===== src/rtl/sw_debouncer_if.sv =====
// sw_debouncer_if: switch-bus side of the debouncer, raw switches in and
// the debounced word, change strobe and qualification flag out.
interface sw_debouncer_if #(
   parameter int K = 7
) ();
   logic [K-1:0] sw;
   logic [K-1:0] q;
   logic         changed;
   logic         busy;
   modport master (output sw, input q, changed, busy);
   modport slave  (input sw, output q, changed, busy);
endinterface


===== src/rtl/sw_debouncer.sv =====
// sw_debouncer: synchronises the switch bus and commits a new word only after it
// has been held unchanged for DEBOUNCE_CYCLES consecutive cycles.
module sw_debouncer #(
   parameter int K               = 7,
   parameter int DEBOUNCE_CYCLES = 8
) (
   input  logic           clk,
   input  logic           rst,
   sw_debouncer_if.slave  bus
);
   localparam int CW = $clog2(DEBOUNCE_CYCLES + 1);
   localparam logic [CW-1:0] LAST = CW'(DEBOUNCE_CYCLES - 1);

   typedef enum logic {STABLE, SETTLE} state_t;

   state_t          state_q, state_d;
   logic [K-1:0]    s1_q, s2_q;
   logic [K-1:0]    cand_q, cand_d;
   logic [K-1:0]    q_q, q_d;
   logic [CW-1:0]   cnt_q, cnt_d;
   logic            changed_q, changed_d;
   logic            busy_q, busy_d;

   always_ff @(posedge clk or posedge rst) begin
      if (rst) begin
         state_q   <= STABLE;
         s1_q      <= '0;
         s2_q      <= '0;
         cand_q    <= '0;
         q_q       <= '0;
         cnt_q     <= '0;
         changed_q <= 1'b0;
         busy_q    <= 1'b0;
      end else begin
         state_q   <= state_d;
         s1_q      <= bus.sw;
         s2_q      <= s1_q;
         cand_q    <= cand_d;
         q_q       <= q_d;
         cnt_q     <= cnt_d;
         changed_q <= changed_d;
         busy_q    <= busy_d;
      end
   end

   // A return to the committed word cancels qualification before any candidate test.
   always_comb begin
      state_d   = state_q;
      cand_d    = cand_q;
      q_d       = q_q;
      cnt_d     = cnt_q;
      changed_d = 1'b0;
      if (state_q == STABLE) begin
         if (s2_q != q_q) begin
            cand_d  = s2_q;
            cnt_d   = CW'(1);
            state_d = SETTLE;
         end else begin
            cnt_d = '0;
         end
      end else if (s2_q == q_q) begin
         cnt_d   = '0;
         state_d = STABLE;
      end else if (s2_q != cand_q) begin
         cand_d = s2_q;
         cnt_d  = CW'(1);
      end else if (cnt_q == LAST) begin
         q_d       = cand_q;
         changed_d = 1'b1;
         cnt_d     = '0;
         state_d   = STABLE;
      end else begin
         cnt_d = cnt_q + CW'(1);
      end
      busy_d = (state_d == SETTLE);
   end

   assign bus.q       = q_q;
   assign bus.changed = changed_q;
   assign bus.busy    = busy_q;
endmodule


===== src/flat_wrapper.sv =====
// flat-port wrapper written by rule: the top's interface ports become plain ports
module sw_debouncer_flat 
#(
   parameter int K               = 7,
   parameter int DEBOUNCE_CYCLES = 8
)
  (clk, rst, bus_sw, bus_q, bus_changed, bus_busy);
  sw_debouncer_if #(.K(K)) bus_i ();
  input  logic clk;
  input  logic rst;
  input wire logic [$bits(bus_i.sw)-1:0] bus_sw;
  output wire logic [$bits(bus_i.q)-1:0] bus_q;
  output wire logic [$bits(bus_i.changed)-1:0] bus_changed;
  output wire logic [$bits(bus_i.busy)-1:0] bus_busy;
  assign bus_i.sw = bus_sw;
  assign bus_q = bus_i.q;
  assign bus_changed = bus_i.changed;
  assign bus_busy = bus_i.busy;
  sw_debouncer #(.K(K), .DEBOUNCE_CYCLES(DEBOUNCE_CYCLES)) u_core (.clk(clk), .rst(rst), .bus(bus_i));
endmodule

===== config.mk =====
export PLATFORM = asap7
export DESIGN_NAME = sw_debouncer_flat
export DESIGN_NICKNAME = d
export VERILOG_FILES = /design/src/rtl/sw_debouncer_if.sv /design/src/rtl/sw_debouncer.sv /design/src/flat_wrapper.sv
export SDC_FILE = /design/constraint.sdc
export NUM_CORES = 1
export LEC_CHECK = 0
export BUFFER_PORTS_ARGS = -buffer_cell BUFx2_ASAP7_75t_R
export CORE_ASPECT_RATIO = 1.4
export CORE_UTILIZATION = 35
export CORNER = TC
export CTS_CLUSTER_DIAMETER = 25
export DETAILED_ROUTE_END_ITERATION = 12
export SYNTH_ARGS = -nofsm -noshare
export SYNTH_HDL_FRONTEND = slang
export SYNTH_SLANG_ARGS = --single-unit
export TNS_END_PERCENT = 50

===== constraint.sdc =====
# times in ps, capacitances in fF
create_clock -name clk -period 320 [get_ports clk]
set_clock_uncertainty 20 [all_clocks]
set_input_delay 32 -clock clk [delete_from_list [all_inputs] [get_ports clk]]
set_output_delay 32 -clock clk [all_outputs]
set_load 3 [all_outputs]

==> impl_metrics.toml, run 1 <==
[cts]
clk_latency_ps = 54
htree_levels = 2
cts_tree = "done"
postCtsSetupRepairBufs = 0
root_buffer = "BUFx2"
clk_pin_slew_ps = 37
clk_path_buf_depth = 2
numCtsBuffers = 5
numClockSinks = 34

[die]
die_y_um = 11.6
start_util = 0.358
die_area_um2 = 102
die_w_um = 8.83
rows = 35
io_pins = 18
core_um2 = 63.8

[power_and_ir_drop]
power_density_mw_per_mm2 = 6670
p_total_mw = 0.206
ir_drop_mv = 1.29
power.leakage_nw = 21.7

[timing]
final-setup-viol-count = 0
finalCritPeriodShare = 0.960
rsz0062_at_grt = "false"
fin_crit_ps = 307
slew_headroom = 0.697
maxSlewViolCount = 0
max_freq_mhz = 3250
setup-tns-final_ps = 0
worst_slew_pin_slew_ps = 97.1
hold_viol_final = 0

[final_layout]
drive_above_1_share = 0.450
final_common_cell = "BUFx2"
diodes = 0
final_area_um2 = 31.0
layout.nets = 228
seq_area_um2 = 12.9
multi_input_area_um2 = 8.60
fillCellCount = 300
final_cell_mix = "BUFx2 (46), DFFASRHQNx1 (34), TIEHIx1 (34), INVx1 (20)"
areaGrowthSynthToFinish_pct = 35.5

[routing]
avgViaCountPerCell = 4.81
wl_m3_um = 220
drt_iter0_drc = 16
remaining_drc_errors = 0
detail_route.wl_per_cell_um = 1.28
wirelength_m2_um = 121
dr.pass1.iters = 2
wl_m4_um = 19
postRouteAntennaNets = 0
vias = 1395
wirelength_um = 372

[synth]
syn_area_um2 = 22.8
yosysUniqueCellTypes = 22
ys_seq_area_frac = 0.564
synth_area_leaders = "DFFASRHQNx1 (56%), XOR2x2 (9.8%), AOI21x1 (7.1%)"
ys_seq_elements = 34
yosys.area.top_type = "DFFASRHQNx1"
postSynthAreaPerCell_um2 = 0.177
yosysTopAreaCellShare = 0.564
synthCells = 129
yosysWarnings = 1

[critical_path]
crit_chain = "XOR2x2 > OR4x1 > OR4x2 > BUFx6f > AND4x2 > AOI21x1"
r2r-start = "u_core.s2_q[1]"
crit_fanout = 12
rr_endpoint = "u_core.bus.q[0]"
r2r_slack_ps = 13
cp-end-kind = "flip-flop"
worstPathRequired_ps = 334
reg2reg_depth = 6
crit_family = "simple AND/OR/NAND/NOR gates"
cp-start-kind = "flip-flop"
critPathMaxStageDelay_ps = 82
critPathBufInv = 1
critPathArrivalTime_ps = 321
cp_slowest_cell = "DFFASRHQNx1"
critPathKind = "flip-flop to flip-flop"

[global_routing]
grt_first_pass_wirelength_um = 634
grt_max_degree = 35
grt_usage = 0.0494
overflow = 0
grt_pass1_vias = 1472

[placement]
port_buffers = 17
hpwl_um = 290
placed_cell_area_um2 = 28.4
gp_congestion = 0.495

[hold_path]
holdCritPathClass = "primary input to flip-flop"
hold_path_end = "u_core.s1_q[6]"
min-delay-start = "bus_sw[6]"
worstHoldPathCells = 4

[job]
cap_viol_max_count = 0

[run_status]
outcome = "complete, no violations"
==> cells in the mapped netlist <==
master / count
OR4x2: 1
OA21x2: 4
AND2x2: 1
OR3x1: 1
OR2x2: 1
AOI21x1: 14
BUFx6f: 2
AO21x1: 3
AND3x1: 10
XNOR2x2: 5
TIEHIx1: 1
BUFx3: 2
AND4x2: 7
NOR2x1: 1
DFFASRHQNx1: 34
NAND3x2: 1
XOR2x2: 14
NAND2x2: 1
OR4x1: 3
AND4x1: 2
INVx1: 20
OAI21x1: 1
==> stage by stage <==
step                setup WS (ps)  hold slack [ps]  cells   util
global route                 4.21            0.229    290  0.485
detailed placement           9.34             17.5    258  0.445
CTS                          5.17             1.23    288  0.483
global placement             8.45             17.5    258  0.445
floorplan                    21.4             1.62    162      -
finish                       12.7             3.52    290  0.485
==> sequential cells by signal, indices dropped and copies added (netlist names) <==
signal              flops
u_core.cnt_q            4
u_core.s2_q             7
u_core.bus.changed      1
u_core.state_q          1
u_core.bus.q            7
u_core.cand_q           7
u_core.s1_q             7
==> timing repair <==
action                                 CTS  global route
setup endpoints to repair                0             5
endpoints found under the hold margin   41             2
resized for setup                        0             2
hold buffers                            22             2
==> final cells by class <==
class | instances | share of cell area
sequential | 34 | 0.416
tie | 34 | 0.0480
clock buffer | 6 | 0.0184
inverter | 20 | 0.0283
timing repair buffer | 54 | 0.139
clock inverter | 2 | 0.00612
multi-input combinational | 70 | 0.278
tap | 70 | 0.0659
==> cells by family (layout without fill, tap and decap cells) <==
logic type / after synthesis / count (layout) / share of synthesized area
flip-flops: 34 / 34 / 0.564
AND/OR/NAND/NOR: 29 / 29 / 0.136
buffers and inverters: 24 / 82 / 0.0587
AO/OA/AOI/OAI: 22 / 22 / 0.106
XOR/XNOR: 19 / 19 / 0.133
other: 1 / 34 / 0.00191
==> worst max path at each step <==
stage | startpoint | cells past startpoint | slack [ps] | to
floorplan | u_core.s2_q[6] | 6 | 21 | u_core.cand_q[1]
global placement | u_core.s2_q[6] | 6 | 8 | u_core.bus.q[3]
detailed placement | u_core.s2_q[6] | 6 | 9 | u_core.bus.q[3]
CTS | u_core.s2_q[1] | 6 | 5 | u_core.bus.q[6]
global route | u_core.s2_q[1] | 6 | 4 | u_core.bus.q[6]
finish | u_core.s2_q[1] | 6 | 13 | u_core.bus.q[0]
==> worst min-delay path: stages <==
cell	delay, ps
BUFx2	15
BUFx2	17
BUFx2	17
BUFx2	17
==> layer usage <==
layer / track usage / share of wire / up-vias
M1: - / - / 566
M2: 0.0802 / 0.33 / 778
M3: 0.120 / 0.59 / 38
M4: 0.0179 / 0.051 / 13
M5: 0.0189 / 0.027 / 0
M6: 0 / 0 / 0
M7: 0 / 0 / -
==> report_power, final <==
group | leakage [nW] | total [mW] | switching (mW) | internal [mW]
sequential | 5.74 | 0.0978 | 0.00463 | 0.0931
clock | 0.878 | 0.0782 | 0.0457 | 0.0325
combinational | 15.1 | 0.0305 | 0.0131 | 0.0173
(Power assumes the default switching activity.)
==> inputs of run 2 (changes only) <==
==> constraint.sdc (replaced) <==
# times in ps, capacitances in fF
create_clock -name clk -period 260 [get_ports clk]
set_clock_uncertainty 20 [all_clocks]
set_input_delay 26 -clock clk [delete_from_list [all_inputs] [get_ports clk]]
set_output_delay 26 -clock clk [all_outputs]
set_load 3 [all_outputs]
==> run 2 against run 1 <==
Non-clock buffer count up 22. Core utilization increased by 2.6 points. Sequential cell count unchanged. Combinational power rose by 40%. Power grew 16%. Highest routed layer unchanged. Setup slack worse by 51 ps. Sequential share of layout area is 2.1 points lower. Count of clock-buffer cells in the layout fell by 1. Largest cell class unchanged. Design area up 5.4%. Critical endpoint is now u_core.cand_q[4]. The flow now finishes with violations (setup timing). Maximum frequency grew 3.0%. Cell count grew 7.2%.
==> impl_metrics.toml, run 2 (synthesis gave the netlist of run 1 again) <==
[critical_path]
worstPathRequired_ps = 276
r2r_slack_ps = -38
critPathArrivalTime_ps = 314
cp-start-kind = "flip-flop"
cp-end-kind = "flip-flop"
crit_fanout = 11
critPathKind = "flip-flop to flip-flop"

[timing]
maxSlewViolCount = 0
rsz0062_at_grt = "true"
slew_headroom = 0.679
final-setup-viol-count = 20
max_freq_mhz = 3350
finalCritPeriodShare = 1.15
worst_slew_pin_slew_ps = 103
layout_setup_ws_ps = -38.3
fin_crit_ps = 298
hold_viol_final = 0

[routing]
wirelength_um = 397
wl_m3_um = 231
detail_route.wl_per_cell_um = 1.28
top_layer = "M5"
avgViaCountPerCell = 5.00
vias = 1554
remaining_drc_errors = 0
dr.pass1.iters = 3
postRouteAntennaNets = 0
drt_iter0_drc = 33
wirelength_m2_um = 129
wl_m4_um = 25

[power_and_ir_drop]
power.leakage_nw = 24.7
power_density_mw_per_mm2 = 7350
ir_drop_mv = 1.73

[placement]
hpwl_um = 292
gp_congestion = 0.515
placedCellCount = 274
port_buffers = 17

[global_routing]
grt_max_degree = 35
grt_usage = 0.0512
grt_pass1_vias = 1537
grt_first_pass_wirelength_um = 654
overflow = 0

[die]
io_pins = 18
rows = 35
die_area_um2 = 102
core_um2 = 63.8
die_y_um = 11.6
die_w_um = 8.83
start_util = 0.358

[final_layout]
layoutNonFillerInstCount = 311
diodes = 0
seq_area_um2 = 12.9
fillCellCount = 347
final_core_util = 0.512
areaGrowthSynthToFinish_pct = 42.8
multi_input_area_um2 = 8.59
final_cell_mix = "BUFx2 (51), DFFASRHQNx1 (34), TIEHIx1 (34), BUFx3 (26), INVx1 (20)"
drive_above_1_share = 0.494
final_common_cell = "BUFx2"
layout.nets = 250

[cts]
htree_levels = 2
cts_tree = "done"
numCtsBuffers = 5
numClockSinks = 34
root_buffer = "BUFx2"
clk_latency_ps = 52
clk_path_buf_depth = 2
clk_pin_slew_ps = 34

[run_status]
violations = "setup timing"
outcome = "finished with violations"

[hold_path]
holdCritPathClass = "primary input to asynchronous set/reset pin"

[job]
cap_viol_max_count = 0
## run 2: cell count changes in the layout (fill, tap and decap cells not counted), sizes merged
cell	previous run	this run
BUF	60	81
## run 2: metrics by stage
step                hold slack, ps  cell area, um^2  setup slack [ps]  power (mW)  setup TNS, ps
floorplan                    -4.38             24.4             -31.0       0.149           -468
global placement              11.4             29.9             -33.3       0.159           -555
detailed placement            11.6             29.9             -37.9       0.159           -614
CTS                           2.61             32.6             -38.4       0.241           -641
global route                  4.38             32.6             -44.9       0.249           -775
finish                        1.84             32.6             -38.3       0.240           -626
## run 2: where the power goes
part / switching [mW] / leakage, nW / internal, mW
Clock: 0.0537 / 0.546 / 0.0234
Sequential: 0.00512 / 5.74 / 0.115
Combinational: 0.0178 / 18.4 / 0.0250
Total: 0.0766 / 24.7 / 0.163
## run 2: area by class of cell
class	instances	share of cell area
tie	34	0.0456
timing repair buffer	76	0.190
inverter	20	0.0268
clock inverter	2	0.00536
sequential	34	0.395
tap	70	0.0626
multi-input combinational	70	0.263
clock buffer	5	0.0112
## run 2: worst max-delay path: stages, from the launching register on
cell	delay [ps]
DFFASRHQNx1	79
XOR2x2	34
OR4x1	38
OR4x2	44
BUFx6f	26
NAND2x2	14
OA21x2	25
## run 2: metal layers
metal | track usage | vias to the layer above
M1 | - | 609
M2 | 0.0874 | 877
M7 | 0 | -
M6 | 0 | 0
M4 | 0.0203 | 14
M5 | 0.0169 | 0
M3 | 0.122 | 54
## run 2: worst paths after layout
kind	startpoint	cells after the start	to
worst max-delay path	u_core.s2_q[6]	6	u_core.cand_q[4]
worst min-delay path	rst	4	u_core.bus.q[5]
worst max register to register	u_core.s2_q[6]	6	u_core.cand_q[4]
worst min register to register	u_core.s1_q[2]	1	u_core.s2_q[2]
max in group asynchronous	rst	4	u_core.bus.changed
min in group clk	bus_sw[2]	5	u_core.s1_q[2]
## run 2: timing repair
action                                  CTS  global route
hold endpoints to repair                 41             0
setup buffers                             1             0
gates cloned                              0             0
endpoints found under the setup margin   20            20
gates resized for setup                   1             0
hold buffers                             29             0
pin swaps                                 4             3
